$ cat src/rtl/boot_seq_pkg.sv
// Shared types and constants for the boot/run controller of the MIPS core.
package boot_seq_pkg;

  // Controller states
  typedef enum logic [2:0] {
    ST_IDLE,
    ST_LOAD,
    ST_ARMED,
    ST_RUN,
    ST_DONE
  } boot_state_t;

  // BREAK with a zero code field is the only instruction that stops a run
  localparam logic [31:0] BREAK_INS   = 32'h0000000D;
  localparam logic [5:0]  OP_SPECIAL  = 6'h00;
  localparam logic [5:0]  FUNCT_BREAK = 6'h0D;

  // Word index to byte address
  localparam int WORD_SHIFT = 2;

  // True only for the exact BREAK encoding (opcode SPECIAL, code 0, funct BREAK)
  function automatic logic is_halt(input logic [31:0] ins);
    return (ins[31:26] == OP_SPECIAL) &&
           (ins[25:6]  == 20'h00000) &&
           (ins[5:0]   == FUNCT_BREAK);
  endfunction

endpackage

$ cat src/rtl/boot_run_counter.sv
// Saturating run-cycle counter with clear/enable and a budget-reached flag.
module boot_run_counter
  import boot_seq_pkg::*;
#(
  parameter int CYC_W = 16
) (
  input  logic             clk,
  input  logic             rst_n,
  input  logic             clr,
  input  logic             en,
  input  logic [CYC_W-1:0] budget,
  output logic [CYC_W-1:0] count,
  output logic             budget_hit
);

  logic [CYC_W-1:0] count_reg;

  // Count enabled cycles, hold at all-ones instead of wrapping
  always_ff @(posedge clk) begin
    if (!rst_n) begin
      count_reg <= '0;
    end else if (clr) begin
      count_reg <= '0;
    end else if (en && (count_reg != '1)) begin
      count_reg <= count_reg + CYC_W'(1);
    end
  end

  assign count = count_reg;

  // High during the last budgeted cycle, so the stop lands exactly after B cycles
  assign budget_hit = (budget != '0) && (count_reg == (budget - CYC_W'(1)));

endmodule

$ cat src/rtl/boot_sequencer.sv
// Loads a program into the IF instruction memory, then releases and stops the core.
module boot_sequencer
  import boot_seq_pkg::*;
#(
  parameter int MAX_WORDS = 64,
  parameter int CYC_W     = 16
) (
  input  logic                       CLK,
  input  logic                       RST,
  input  logic                       load_valid,
  input  logic [31:0]                load_data,
  input  logic                       load_last,
  output logic                       load_ready,
  input  logic                       start,
  input  logic [CYC_W-1:0]           cycle_budget,
  input  logic [31:0]                Ins,
  output logic [31:0]                W_Ins,
  output logic                       WE,
  output logic [31:0]                newPC,
  output logic                       core_hold,
  output logic                       busy,
  output logic                       done,
  output logic                       halted,
  output logic                       overflow,
  output logic [$clog2(MAX_WORDS):0] word_count,
  output logic [CYC_W-1:0]           run_cycles
);

  localparam int WC_W = $clog2(MAX_WORDS) + 1;

  boot_state_t     state_reg;
  logic            load_ready_reg;
  logic            we_reg;
  logic [31:0]     w_ins_reg;
  logic [31:0]     new_pc_reg;
  logic            core_hold_reg;
  logic            busy_reg;
  logic            done_reg;
  logic            halted_reg;
  logic            overflow_reg;
  logic [WC_W-1:0] word_count_reg;

  logic            xfer;
  logic            mem_full;
  logic            start_run;
  logic            in_run;
  logic            halt_now;
  logic            budget_hit;

  assign xfer      = load_valid && load_ready_reg;
  assign mem_full  = (word_count_reg == WC_W'(MAX_WORDS));
  assign in_run    = (state_reg == ST_RUN);
  assign halt_now  = is_halt(Ins);
  // A new load always takes priority over a start in the same cycle
  assign start_run = start && !load_valid &&
                     ((state_reg == ST_ARMED) || (state_reg == ST_DONE));

  boot_run_counter #(
    .CYC_W (CYC_W)
  ) u_run_counter (
    .clk        (CLK),
    .rst_n      (RST),
    .clr        (start_run),
    .en         (in_run),
    .budget     (cycle_budget),
    .count      (run_cycles),
    .budget_hit (budget_hit)
  );

  // Control FSM; every output is a register updated here
  always_ff @(posedge CLK) begin
    if (!RST) begin
      state_reg      <= ST_IDLE;
      load_ready_reg <= 1'b0;
      we_reg         <= 1'b0;
      w_ins_reg      <= '0;
      new_pc_reg     <= '0;
      core_hold_reg  <= 1'b1;
      busy_reg       <= 1'b0;
      done_reg       <= 1'b0;
      halted_reg     <= 1'b0;
      overflow_reg   <= 1'b0;
      word_count_reg <= '0;
    end else begin
      // Write strobe and address are single-cycle; ready is up outside RUN
      we_reg         <= 1'b0;
      new_pc_reg     <= '0;
      load_ready_reg <= 1'b1;
      case (state_reg)
        ST_IDLE, ST_ARMED, ST_DONE: begin
          if (xfer) begin
            // A fresh load always starts at word 0
            we_reg         <= 1'b1;
            w_ins_reg      <= load_data;
            new_pc_reg     <= '0;
            word_count_reg <= WC_W'(1);
            overflow_reg   <= 1'b0;
            done_reg       <= 1'b0;
            busy_reg       <= !load_last;
            state_reg      <= load_last ? ST_ARMED : ST_LOAD;
          end else if (start_run) begin
            state_reg      <= ST_RUN;
            core_hold_reg  <= 1'b0;
            busy_reg       <= 1'b1;
            done_reg       <= 1'b0;
            halted_reg     <= 1'b0;
            load_ready_reg <= 1'b0;
          end
        end
        ST_LOAD: begin
          if (xfer) begin
            if (mem_full) begin
              // Memory is full: swallow the word so the host is not stalled
              overflow_reg <= 1'b1;
            end else begin
              we_reg         <= 1'b1;
              w_ins_reg      <= load_data;
              new_pc_reg     <= 32'(word_count_reg) << WORD_SHIFT;
              word_count_reg <= word_count_reg + WC_W'(1);
            end
            if (load_last) begin
              state_reg <= ST_ARMED;
              busy_reg  <= 1'b0;
            end
          end
        end
        ST_RUN: begin
          if (halt_now || budget_hit) begin
            state_reg     <= ST_DONE;
            core_hold_reg <= 1'b1;
            busy_reg      <= 1'b0;
            done_reg      <= 1'b1;
            halted_reg    <= halt_now;
          end else begin
            load_ready_reg <= 1'b0;
          end
        end
        default: begin
          state_reg <= ST_IDLE;
        end
      endcase
    end
  end

  assign load_ready = load_ready_reg;
  assign WE         = we_reg;
  assign W_Ins      = w_ins_reg;
  assign newPC      = new_pc_reg;
  assign core_hold  = core_hold_reg;
  assign busy       = busy_reg;
  assign done       = done_reg;
  assign halted     = halted_reg;
  assign overflow   = overflow_reg;
  assign word_count = word_count_reg;

endmodule

$ cat config.mk
export PLATFORM = ihp-sg13g2
export DESIGN_NAME = boot_sequencer
export DESIGN_NICKNAME = d
export VERILOG_FILES = /design/src/rtl/boot_seq_pkg.sv /design/src/rtl/boot_run_counter.sv /design/src/rtl/boot_sequencer.sv
export SDC_FILE = /design/constraint.sdc
export NUM_CORES = 1
export LEC_CHECK = 0
export BUFFER_PORTS_ARGS = -buffer_cell sg13g2_buf_2
export CAP_MARGIN = 20
export CORE_ASPECT_RATIO = 0.5
export CORE_MARGIN = 17
export CORE_UTILIZATION = 46
export DETAILED_ROUTE_END_ITERATION = 6
export PLACE_DENSITY_LB_ADDON = 0.1
export REMOVE_ABC_BUFFERS = 1
export SLEW_MARGIN = 20
export SYNTH_ARGS = -nofsm -noshare
export SYNTH_HDL_FRONTEND = slang
export SYNTH_SLANG_ARGS = --single-unit
$ cat constraint.sdc
create_clock -name CLK -period 1.4 [get_ports CLK]
set_input_delay 0.07 -clock CLK [delete_from_list [all_inputs] [get_ports CLK]]
set_output_delay 0.07 -clock CLK [all_outputs]
set_load 0.01 [all_outputs]
==> Word level (Yosys, flattened, before mapping) <==
Index checks and enable logic that the tools add are counted.
{ "totals": {"inputBits": 85, "reg_bits": 97, "wordCells": 105} }
{ "classes": {"bitwise": 3, "muxes": 41, "add_sub_neg": 3, "reduce_logical": 28, "n_eq_ne": 17} }
{ "ops": {"columns": ["op", "n"], "rows": [
  ["$mux 32", 3],
  ["$pmux 32 s2", 1],
  ["$mux 7", 3],
  ["$logic_not 20->1", 1],
  ["$mux 1", 19],
  ["$add 16x1->16 const B", 1],
  ["$eq 16x16->1", 1],
  ["$ne 16x16->1 const B", 1],
  ["$ne 2x2->1 const B", 8],
  ["$reduce_and 4->1", 4],
  ["$reduce_bool 16->1", 1],
  ["$sub 16x1->16 const B", 1],
  ["$mux 3", 5],
  ["$pmux 7 s2", 1],
  ["$pmux 1 s2", 6],
  ["$pmux 3 s3", 1],
  ["$add 7x1->7 const B", 1],
  ["$eq 7x7->1 const B", 1],
  ["$logic_and 1x1->1", 7],
  ["$eq 3x2->1 const B", 2],
  ["$eq 6x4->1 const B", 1],
  ["$logic_not 6->1", 1],
  ["$reduce_and 3->1", 2],
  ["$reduce_and 5->1", 1],
  ["other kinds (14)", 19]
]} }

==> Longest topological paths before layout <==
Gate-level depths: netlist of run 1.
{ "logic_depth": {"word_depth": 6, "mapped_depth": 10} }

==> By module <==
From an unflattened synthesis of run 1, not the netlist that was laid out.
{ "hier_totals": {"cells_unflattened": 486, "area_unflattened_um2": 7725.5} }
{ "by_module_without_submodules": {"columns": ["module", "instances", "area_per_inst_um2", "cells_per_inst"], "rows": [
  ["boot_sequencer", 1, 5417.6, 322],
  ["boot_run_counter", 1, 2307.8, 164]
]} }

==> Worst setup path before layout of run 1 <==
Ideal clock, no wire load.
{ "synth_path": {"path_type": "register -> register", "start": "register state_reg[1]", "end": "register u_run_counter.count_reg[12] (netlist: u_run_counter.count[12])", "t_required_ps": 1276, "period_less_slack_ps": 1323, "t_arrival_ps": 1199, "n_path_buf": 2, "setup_ps": 124, "slack_ps": 77, "path_stages_with_launch": 10, "cell_sequence": "dfrbpq_1 -> buf_8 -> nor2b_2 -> and2_1 -> buf_4 -> nand4_1 -> nor2_1 -> and3_1 -> xnor2_1 -> nor2_1"} }
{ "synth_between": {"elab_chain_cells": 4, "elab_cells_between_ends": 7} }
{ "synth_rtl": {"columns": ["element", "line_no", "source"], "rows": [
  ["start: declaration", "boot_sequencer.sv:31", "boot_state_t state_reg;"],
  ["start signal: assignment", "boot_sequencer.sv:100", "state_reg <= load_last ? ST_ARMED : ST_LOAD;"],
  ["$eq 3x2->1 / $eq 3x3->1 (equally long branches)", "boot_sequencer.sv:56", "((state_reg == ST_ARMED) || (state_reg == ST_DONE));"],
  ["$logic_or 1x1->1", "boot_sequencer.sv:56", null],
  ["$logic_and 1x1->1", "boot_sequencer.sv:55", "assign start_run = start && !load_valid &&"],
  ["$reduce_or 2->1 (no line)", null, null],
  ["end signal: assignment", "boot_run_counter.sv:25", "count_reg <= count_reg + CYC_W'(1);"],
  ["end: declaration", "boot_run_counter.sv:16", "logic [CYC_W-1:0] count_reg;"]
]} }
Several ways; a longest one is shown, not always the timed one.
A chain may end at the register's enable or synchronous reset.

==> Worst setup path in the final report of run 1 <==
{ "layout_path": {"start": "register u_run_counter.count_reg[3] (netlist: u_run_counter.count[3])", "end": "register busy_reg (netlist: busy)"} }
{ "layout_between": {"elab_chain_cells": 5} }
{ "layout_rtl": {"columns": ["element", "line_no", "source"], "rows": [
  ["$eq 16x16->1", "boot_run_counter.sv:32", "assign budget_hit = (budget != '0) && (count_reg == (budget - CYC_W'(1)));"],
  ["$logic_and 1x1->1", "boot_run_counter.sv:32", null],
  ["$logic_or 1x1->1", "boot_sequencer.sv:128", "if (halt_now || budget_hit) begin"],
  ["$ne 2x2->1 (no line)", null, null],
  ["$reduce_and 5->1 (no line)", null, null],
  ["end signal: assignment", "boot_sequencer.sv:99", "busy_reg <= !load_last;"],
  ["end: declaration", "boot_sequencer.sv:37", "logic busy_reg;"]
]} }
Every way passes these cells.

==> flow_metrics.py, run 1 <==
metrics = {
    "run_status": {
        "run_status": "finished with violations",
        "violations": "fanout limit",
    },
    "pwr": {
        "sw_frac_of_total": 0.171,
        "total_leakage_power_nw": 362,
        "pwr-share-comb": 0.090,
        "vdd_drop_max_mv": 24.4,
        "power.sequential.fraction": 0.495,
        "part_of_the_power_in_the_clock_network": 0.415,
        "int_power_w": 0.00485,
        "fin_total_pwr_w": 0.00586,
        "power_per_cell_area_mw_per_mm2": 536,
        "power.switching_w": 0.00100,
    },
    "synth": {
        "yosysWarningCount": 1,
        "register_bit_total_from_synthesis": 72,
        "postSynthCellCount": 489,
        "synth.avg_cell_area_um2": 15.1,
        "synthDistinctLibCells": 39,
        "sequential_cell_area_fraction_in_the_yosys_report": 0.479,
        "syn-cell-area_mm2": 0.00737,
    },
    "timing": {
        "report.final.hold_viol_count": 0,
        "slew_violations": 0,
        "finalSetupViolations": 0,
        "final.period_utilization": 0.947,
        "rsz_0062_raised_after_global_routing": "yes",
        "slew-limit-headroom": 0.889,
        "worst_slew_pin_slew_ns": 0.278,
        "finalHoldWorstSlack_ns": 0.115,
        "worst_clock_skew_ns": 0.00983,
        "final.min_clock_period_ns": 1.33,
        "max_clock_freq_mhz": 754,
        "max_fanout_violation_count": 1,
    },
    "placed_design": {
        "placed_cells_incl_taps": 739,
        "dp_hpwl_um": 13900,
        "place.gp.congestion": 0.538,
        "io_buffers": 153,
    },
    "cts": {
        "tritoncts": "done",
        "cts_buffer_depth": 2,
        "clkSlewWorstSetupHoldPaths_ns": 0.03,
        "cts_inserted_buffers": 17,
        "cts_root_buf": "buf_8",
        "clock-sinks": 72,
        "clock_latency_ns": 0.29,
        "clock_tree.htree_level_count": 4,
    },
    "critical_path": {
        "path_class": "reg2reg",
        "worstPathCellList": "xnor2_1 > mux2_1 > nand2b_1 > a221oi_1 > and4_2 > o21ai_1 > and4_1",
        "critPathTopFamily": "simple AND/OR/NAND/NOR gates",
        "crit_path_dat_ns": 1.50,
        "crit_path_start": "u_run_counter.count[3]",
        "regToRegStartpoint": "u_run_counter.count[3]",
        "timing.reg2reg.setup_slack_ns": 0.07,
        "cell_with_the_largest_stage_delay_on_the_worst_path": "and4_2",
        "timing.critical_path.fanout_max": 4,
        "worst-endpoint-required_ns": 1.57,
        "cp.buffers_inverters": 0,
        "crit_path_start_kind": "flip-flop",
        "cpPeakStageDelay_ns": 0.25,
        "worstRegToRegCells": 7,
        "crit-reg2reg-capture": "busy",
        "end_kind": "flip-flop",
        "critical_path_cell_count": 7,
    },
    "route": {
        "routedLengthmetal2_um": 9900,
        "postRouteWirelength_um": 17900,
        "1st_iter_drt_viols": 235,
        "detailroute.via_count": 4144,
        "first_pass_drt_iterations": 4,
        "detail_route.wl_per_cell_um": 22.1,
        "detail_route.drc_violations": 0,
        "metal4_layer_wire_length_in_the_routed_design_um": 424,
        "final_antenna_net_count": 0,
        "dr_wl_metal3_um": 7520,
        "post_drt_via_cell_ratio": 5.13,
    },
    "grt": {
        "grt_max_degree": 17,
        "grt_pass1_vias": 4177,
        "global_route_wire_length_before_repair_um": 27600,
        "grt_overflow": 0,
        "antenna_found_initial": 0,
        "grtUsageTotal": 0.0905,
    },
    "worst_hold_path": {
        "endpoint_of_the_worst_hold_path": "state_reg[1]",
        "hold-path-cell-count": 5,
        "hold_path.class": "in2reg",
        "min_from": "load_valid",
    },
    "die": {
        "initial_utilization": 0.475,
        "core_region_area_mm2": 0.0155,
        "std_cell_rows": 23,
        "die_width_um": 213,
        "dieArea_mm2": 0.0263,
        "tap-cell-count": 0,
        "num_io_pins": 179,
        "dieHeight_um": 123,
    },
    "cells_and_area": {
        "largest_register_ff_count": 32,
        "layout-drive-gt1-share": 0.251,
        "layout.cells.non_filler": 808,
        "layout.nets": 887,
        "area_growth_syn_to_layout_pct": 48.3,
        "antenna_cells_inserted": 0,
    },
    "flow_run": {
        "max_cap_viol_count": 0,
    },
}
tightest hold or removal path, stage by stage:
cell and delay (ns):
buf_2 0.07, nand3_1 0.07, a21oi_1 0.07, nand2_1 0.04, a21oi_1 0.05
placed cells by master, fill, tap and decap left out, types with 10 or more instances in the layout:
master / instances
and2_1: 15
buf_2: 160
buf_1: 53
inv_1: 25
nor4_1: 10
nor3_1: 14
nor2b_1: 10
nand2_1: 90
xnor2_1: 21
o21ai_1: 19
tiehi: 72
nand3_1: 13
dlygate4sd3_1: 33
tielo: 25
nand4_1: 11
nor2_1: 35
a21oi_1: 48
dfrbpq_1: 66
buf_16: 16
power by group through the flow:
stage | sequential (W) | combinational [W] | clock [W]
floorplan | 0.00294 | 0.000200 | 0
global placement | 0.00292 | 0.000438 | 0
detailed placement | 0.00292 | 0.000444 | 0
CTS | 0.00290 | 0.000504 | 0.00247
global route | 0.00291 | 0.000580 | 0.00256
finish | 0.00290 | 0.000526 | 0.00243
kinds of logic (layout without fill, tap and decap cells):
| kind of cell | after synthesis | count (layout) | share of synthesized area |
|---|---|---|---|
| compound gates | 80 | 80 | 0.104 |
| xor+xnor | 25 | 25 | 0.0493 |
| simple gates | 234 | 234 | 0.280 |
| flops | 72 | 72 | 0.479 |
| buf+inv | 72 | 296 | 0.0754 |
| mux | 4 | 4 | 0.0101 |
| other cells | 2 | 97 | 0.00197 |
worst max-delay path by stage:
stage,end,slack (ns)
final,busy,0.07
after global routing,load_ready,-0.03
after floorplan,word_count[1],-0.27
after global placement,busy,0.006
after detailed placement,busy,-0.03
after CTS,u_run_counter.count[12],0.007
what timing repair did:
| item | 4_1_cts | 5_1_grt |
|---|---|---|
| setup endpoints to repair | 8 | 36 |
| pin swaps | 0 | 13 |
| setup buffers | 0 | 11 |
| gates resized for setup | 1 | 15 |
| hold buffers | 33 | 0 |
| endpoints found under the hold margin | 35 | 0 |
cells in the mapped netlist (all sizes together):
cell type / instances / area share
nand2: 90 / 0.089
dfrbpq: 72 / 0.48
buf: 54 / 0.061
a21oi: 48 / 0.059
nor2: 36 / 0.035
xnor2: 21 / 0.041
o21ai: 19 / 0.023
inv: 18 / 0.014
and2: 15 / 0.018
nor3: 15 / 0.019
nor4: 14 / 0.024
nand3: 13 / 0.016
nand4: 11 / 0.016
nor2b: 11 / 0.014
a22oi: 6 / 0.0088
nand2b: 6 / 0.0074
nand3b: 6 / 0.010
or3: 5 / 0.0089
a21o: 4 / 0.0069
and4: 4 / 0.0081
mux2: 4 / 0.010
xor2: 4 / 0.0079
a221oi: 3 / 0.0059
or2: 3 / 0.0037
or4: 3 / 0.0064
and3: 2 / 0.0034
tiehi: 1 / 0.00099
tielo: 1 / 0.00099
layer usage:
metal	track usage	part of all wire
Metal2	0.232	0.55
Metal3	0.140	0.42
Metal4	0	0.024
Metal5	0	0.00078
cell type report:
type	count	area (um^2)
clock buffer	17	749
inverter	18	103
timing repair buffer	253	2490
clock inverter	8	43.5
sequential	72	3540
fill	755	4600
multi-input combinational	343	3290
tie	97	704
through the flow:
| stage | setup slack (ns) | util | instance area (um^2) | setup TNS [ns] |
|---|---|---|---|---|
| after floorplan | -0.267 | - | 7600 | -8.37 |
| after global placement | 0.00637 | 0.607 | 9430 | 0 |
| after detailed placement | -0.0307 | 0.608 | 9440 | -0.0408 |
| after CTS | 0.00733 | 0.694 | 10800 | 0 |
| after global routing | -0.0261 | 0.704 | 10900 | -0.0456 |
| final | 0.0739 | 0.704 | 10900 | 0 |
Power figures use the tool's default switching activity.
==> inputs of run 2 (changes only) <==
--- a/config.mk
+++ b/config.mk
@@ -13,7 +13,7 @@
 export DETAILED_ROUTE_END_ITERATION = 6
 export PLACE_DENSITY_LB_ADDON = 0.1
 export REMOVE_ABC_BUFFERS = 1
-export SLEW_MARGIN = 20
+export SLEW_MARGIN = 25
 export SYNTH_ARGS = -nofsm -noshare
 export SYNTH_HDL_FRONTEND = slang
 export SYNTH_SLANG_ARGS = --single-unit
==> constraint.sdc (replaced) <==
create_clock -name CLK -period 1.4 [get_ports CLK]
set_input_delay 0.28 -clock CLK [delete_from_list [all_inputs] [get_ports CLK]]
set_output_delay 0.28 -clock CLK [all_outputs]
set_load 0.01 [all_outputs]
==> run 2 against run 1 <==
Against the previous run: the flow still finishes with violations (fanout limit); non-clock buffer count is 14 lower; highest routed layer is now Metal4; clock skew grew 0.0045 ns; combinational power fell by 9.3%; first-iteration DRC count increased by 7.7%; global-route usage down 0.31 points; register-to-register slack lost 0.06 ns; design area down 3.4%; clock power barely moved; die area unchanged; fmax down 4.6%; sequential share of layout area is 1.1 points higher.
==> flow_metrics.py, run 2 (synthesis gave the netlist of run 1 again) <==
metrics = {
    "critical_path": {
        "path_class": "reg2reg",
        "crit_path_frequent_cell": "xnor2_1",
        "worstRegToRegCells": 7,
        "timing.critical_path.fanout_max": 4,
        "end_kind": "flip-flop",
        "critPathTopFamily": "simple AND/OR/NAND/NOR gates",
        "worst-endpoint-required_ns": 1.57,
        "worstPathCellList": "xnor2_1 > xnor2_1 > or3_1 > a221oi_1 > and4_2 > o21ai_1 > and4_1",
        "crit_path_start_kind": "flip-flop",
        "cell_with_the_largest_stage_delay_on_the_worst_path": "and4_2",
        "critical_path_cell_count": 7,
        "cpPeakStageDelay_ns": 0.27,
        "crit_path_dat_ns": 1.56,
        "cp.buffers_inverters": 0,
    },
    "timing": {
        "final.period_utilization": 0.992,
        "max_fanout_violation_count": 1,
        "slew-limit-headroom": 0.912,
        "final.setup.tns_ns": 0,
        "rsz_0062_raised_after_global_routing": "yes",
        "report.final.hold_viol_count": 0,
        "max_clock_freq_mhz": 720,
        "worst_clock_skew_ns": 0.0143,
        "finalSetupViolations": 0,
        "slew_violations": 0,
        "final.min_clock_period_ns": 1.39,
        "worst_slew_pin_slew_ns": 0.220,
    },
    "cts": {
        "clock_tree.htree_level_count": 4,
        "cts_root_buf": "buf_8",
        "cts_inserted_buffers": 17,
        "clock_latency_ns": 0.30,
        "clkSlewWorstSetupHoldPaths_ns": 0.03,
        "clock-sinks": 72,
        "cts_buffer_depth": 2,
        "tritoncts": "done",
    },
    "pwr": {
        "power_per_cell_area_mw_per_mm2": 551,
        "fin_total_pwr_w": 0.00582,
        "total_leakage_power_nw": 374,
        "vdd_drop_max_mv": 35.3,
    },
    "cells_and_area": {
        "layout.nets": 873,
        "filler_instances": 801,
        "multiInputGateArea_mm2": 0.00330,
        "area_growth_syn_to_layout_pct": 43.3,
        "final_cell_mix": "buf_2 (160), nand2_1 (90), tiehi (72), buf_1 (72), dfrbpq_1 (70)",
        "layout-drive-gt1-share": 0.252,
        "layout.cells.most_common": "buf_2",
        "area.sequential_mm2": 0.00353,
        "largest_register_ff_count": 32,
        "antenna_cells_inserted": 0,
    },
    "placed_design": {
        "dp_hpwl_um": 14200,
        "place.gp.congestion": 0.543,
        "io_buffers": 153,
    },
    "route": {
        "detail_route.wl_per_cell_um": 21.7,
        "first_pass_drt_iterations": 4,
        "post_drt_via_cell_ratio": 5.11,
        "detailroute.via_count": 4057,
        "1st_iter_drt_viols": 253,
        "postRouteWirelength_um": 17300,
        "final_antenna_net_count": 0,
        "detail_route.drc_violations": 0,
    },
    "grt": {
        "antenna_found_initial": 0,
        "grt_overflow": 0,
        "grtUsageTotal": 0.0874,
        "grt_pass1_vias": 4219,
        "use_metal4": 0,
        "global_route_wire_length_before_repair_um": 26900,
        "globalRoute.busiestLayer": "Metal2",
        "globalRoutemetal2Util": 0.220,
        "grt_max_degree": 17,
        "metal3_usage": 0.138,
    },
    "die": {
        "dieHeight_um": 123,
        "initial_utilization": 0.475,
        "tap-cell-count": 0,
        "core_region_area_mm2": 0.0155,
        "die_width_um": 213,
        "std_cell_rows": 23,
        "num_io_pins": 179,
        "dieArea_mm2": 0.0263,
    },
    "worst_hold_path": {
        "hold_path.class": "in2reg",
        "hold-path-cell-count": 3,
    },
    "flow_run": {
        "max_cap_viol_count": 0,
    },
    "run_status": {
        "violations": "fanout limit",
        "run_status": "finished with violations",
    },
}
-- run 2: path summary, 6_finish.rpt --
| kind | startpoint | end | slack (ns) |
|---|---|---|---|
| min reg2reg | W_Ins[2] | W_Ins[2] | 0.29 |
| min | load_data[2] | W_Ins[2] | 0.15 |
| max | u_run_counter.count[13] | busy | 0.01 |
| max reg2reg | u_run_counter.count[13] | busy | 0.01 |
-- run 2: per-stage QoR --
| stage | cell area [um^2] | hold WS, ns | setup WS [ns] | std cells | utilization |
|---|---|---|---|---|---|
| floorplan | 7600 | 0.303 | -0.267 | 530 | - |
| global placement | 9590 | 0.284 | -0.196 | 762 | 0.618 |
| detailed placement | 9590 | 0.287 | -0.226 | 762 | 0.618 |
| CTS | 10400 | 0.126 | 0.0219 | 787 | 0.669 |
| global route | 10600 | 0.128 | -0.0456 | 794 | 0.680 |
| finish | 10600 | 0.152 | 0.0106 | 794 | 0.680 |
-- run 2: metal layers --
metal | vias to the layer above | wire length [um]
Metal1 | 2180 | -
Metal2 | 1802 | 9580
Metal3 | 75 | 7380
Metal4 | 0 | 299
Metal5 | - | 0
-- run 2: worst reg2reg max path: cells and delay by family, from the launching register on --
kind | cells | stage delay [ns]
AO/OA/AOI/OAI | 2 | 0.32
XOR/XNOR | 2 | 0.24
flip-flops | 1 | 0.19
AND/OR/NAND/NOR | 3 | 0.53
-- run 2: timing repair --
item	4_1_cts	5_1_grt
gates resized for setup	0	14
setup endpoints to repair	0	36
hold buffers	0	0
setup buffers	0	7
-- run 2: area by class of cell --
class,count,share of cell area
Inverter,18,0.00980
Clock inverter,8,0.00413
Timing Repair Buffer,239,0.201
Tie cell,97,0.0667
Sequential cell,72,0.334
Clock buffer,17,0.0710
Multi-Input combinational cell,343,0.313
-- run 2: power by group --
| part | total (W) | internal [W] | switching [W] |
|---|---|---|---|
| combinational | 0.000477 | 0.000214 | 0.000263 |
| sequential | 0.00290 | 0.00287 | 0.0000256 |
| clock | 0.00244 | 0.00172 | 0.000717 |
| total | 0.00582 | 0.00481 | 0.00101 |
==> inputs of run 3 (changes only) <==
--- a/config.mk
+++ b/config.mk
@@ -8,8 +8,7 @@
 export BUFFER_PORTS_ARGS = -buffer_cell sg13g2_buf_2
 export CAP_MARGIN = 20
 export CORE_ASPECT_RATIO = 0.5
-export CORE_MARGIN = 17
-export CORE_UTILIZATION = 46
+export CORE_UTILIZATION = 50
 export DETAILED_ROUTE_END_ITERATION = 6
 export PLACE_DENSITY_LB_ADDON = 0.1
 export REMOVE_ABC_BUFFERS = 1
==> constraint.sdc (replaced) <==
create_clock -name CLK -period 1.8 [get_ports CLK]
set_input_delay 0.36 -clock CLK [delete_from_list [all_inputs] [get_ports CLK]]
set_output_delay 0.36 -clock CLK [all_outputs]
set_load 0.01 [all_outputs]
==> run 3 against run 2 <==
Against the previous run: the flow still finishes with violations (fanout limit); combinational power fell by 30%; critical path depth up 1; highest routed layer unchanged; final cell count shrank 7.4%; utilization is 2.1 points higher; via count down 6.0%; clock skew grew 0.0046 ns; sequential share of layout area up 1.9 points; critical path type unchanged; total power fell by 23%; first-iteration DRC count decreased by 25%; fmax is 9.1% lower; die area decreased by 5.0%.
==> flow_metrics.py, run 3 (synthesis gave the netlist of run 1 again) <==
metrics = {
    "run_status": {
        "violations": "fanout limit",
        "run_status": "finished with violations",
    },
    "pwr": {
        "total_leakage_power_nw": 320,
        "vdd_drop_max_mv": 3.72,
        "power_per_cell_area_mw_per_mm2": 450,
    },
    "die": {
        "tap-cell-count": 0,
        "core_region_area_mm2": 0.0143,
        "num_io_pins": 179,
        "die_width_um": 207,
        "dieHeight_um": 121,
        "std_cell_rows": 22,
        "initial_utilization": 0.517,
        "dieArea_mm2": 0.0250,
    },
    "timing": {
        "rsz_0062_raised_after_global_routing": "no",
        "slew-limit-headroom": 0.858,
        "final.setup.tns_ns": 0,
        "setup_ws_ns": 0.272,
        "worst_clock_skew_ns": 0.0189,
        "slew_violations": 0,
        "max_fanout_violation_count": 1,
        "finalHoldWorstSlack_ns": 0.227,
        "final.period_utilization": 0.849,
        "report.final.hold_viol_count": 0,
        "worst_slew_pin_slew_ns": 0.356,
        "max_clock_freq_mhz": 654,
        "final.min_clock_period_ns": 1.53,
        "finalSetupViolations": 0,
    },
    "placed_design": {
        "dp_hpwl_um": 13700,
        "place.gp.congestion": 0.524,
        "preCtsSetupSlack_ns": 0.0717,
        "placed_cells_incl_taps": 710,
        "placed_area_mm2": 0.00919,
        "io_buffers": 153,
    },
    "cells_and_area": {
        "layout.cells.most_common": "buf_2",
        "final_cell_mix": "buf_2 (154), nand2_1 (90), dfrbpq_1 (72), tiehi (72), a21oi_1 (48)",
        "largest_register_ff_count": 32,
        "layout.cells.non_filler": 735,
        "layout-drive-gt1-share": 0.246,
        "filler_instances": 733,
        "antenna_cells_inserted": 0,
        "post-route-cell-area_mm2": 0.00998,
        "layout.nets": 814,
        "area_growth_syn_to_layout_pct": 35.5,
    },
    "critical_path": {
        "critPathTopFamily": "simple AND/OR/NAND/NOR gates",
        "crit_path_start": "word_count[2]",
        "crit_path_frequent_cell": "nand2_1",
        "crit_path_dat_ns": 1.69,
        "worstPathCellList": "nor4_1 > nand3_1 > nand2_1 > a21o_1 > buf_2 > buf_1 > nand2_1 > a21oi_1",
        "cpPeakStageDelay_ns": 0.23,
        "path_class": "reg2reg",
        "crit_path_start_kind": "flip-flop",
        "timing.critical_path.fanout_max": 8,
        "regToRegStartpoint": "word_count[2]",
        "cp.buffers_inverters": 2,
        "worst-endpoint-required_ns": 1.96,
        "cell_with_the_largest_stage_delay_on_the_worst_path": "dfrbpq_1",
        "end_kind": "flip-flop",
    },
    "worst_hold_path": {
        "min_from": "load_data[26]",
        "hold_path.class": "in2reg",
    },
    "route": {
        "detail_route.wl_per_cell_um": 22.7,
        "final_antenna_net_count": 0,
        "detail_route.drc_violations": 0,
        "post_drt_via_cell_ratio": 5.19,
        "1st_iter_drt_viols": 189,
        "postRouteWirelength_um": 16700,
        "first_pass_drt_iterations": 4,
        "detailroute.via_count": 3812,
    },
    "cts": {
        "clock_latency_ns": 0.30,
        "tritoncts": "done",
        "clock-sinks": 72,
        "post_cts.repair.setup_buffers": 0,
        "cts_buffer_depth": 2,
        "clock_tree.htree_level_count": 4,
        "hold_fix_buffers_cts": 0,
        "clkSlewWorstSetupHoldPaths_ns": 0.03,
        "ctsResizeCount": 0,
        "cts_root_buf": "buf_8",
        "cts_inserted_buffers": 17,
    },
    "grt": {
        "grt_max_degree": 17,
        "grt_overflow": 0,
        "grtUsageTotal": 0.0888,
        "global_route_wire_length_before_repair_um": 25500,
        "antenna_found_initial": 0,
        "grt_pass1_vias": 3981,
    },
    "flow_run": {
        "max_cap_viol_count": 0,
    },
}
==> run 3: worst paths after layout <==
path              slack (ns)        end  cells past startpoint
setup / recovery        0.27  W_Ins[21]                      8
hold / removal          0.23  W_Ins[26]                      3
setup reg to reg        0.27  W_Ins[21]                      8
hold reg to reg         0.29  W_Ins[29]                      2
==> run 3: final cells by class <==
class	instances	area, um^2	area share
clock buffer	17	749	0.0751
clock inverter	8	43.5	0.00436
multi-input combinational	343	3270	0.328
inverter	18	103	0.0104
tie	97	704	0.0705
sequential	72	3530	0.353
timing repair buffer	180	1590	0.159
==> run 3: metal layers <==
metal	wire, um	part of all wire	GRT usage	vias up
Metal1	-	-	-	2071
Metal2	9290	0.56	0.227	1683
Metal3	7140	0.43	0.139	58
Metal4	233	0.014	0.000741	0
Metal5	0	0	0	-
==> run 3: power breakdown <==
part	internal, W	switching, W	total (W)
clock network	0.00134	0.000556	0.00190
logic	0.000142	0.000193	0.000335
registers	0.00223	0.0000249	0.00226
==> run 3: tightest hold or removal path: stages <==
cell and delay, ns:
buf_2 0.06, nand2_1 0.03, a21oi_1 0.04
==> run 3: through the flow <==
step                 util  total power, W
floorplan               -         0.00244
global placement    0.645         0.00260
detailed placement  0.645         0.00261
CTS                 0.701         0.00451
global route        0.701         0.00463
finish              0.701         0.00449
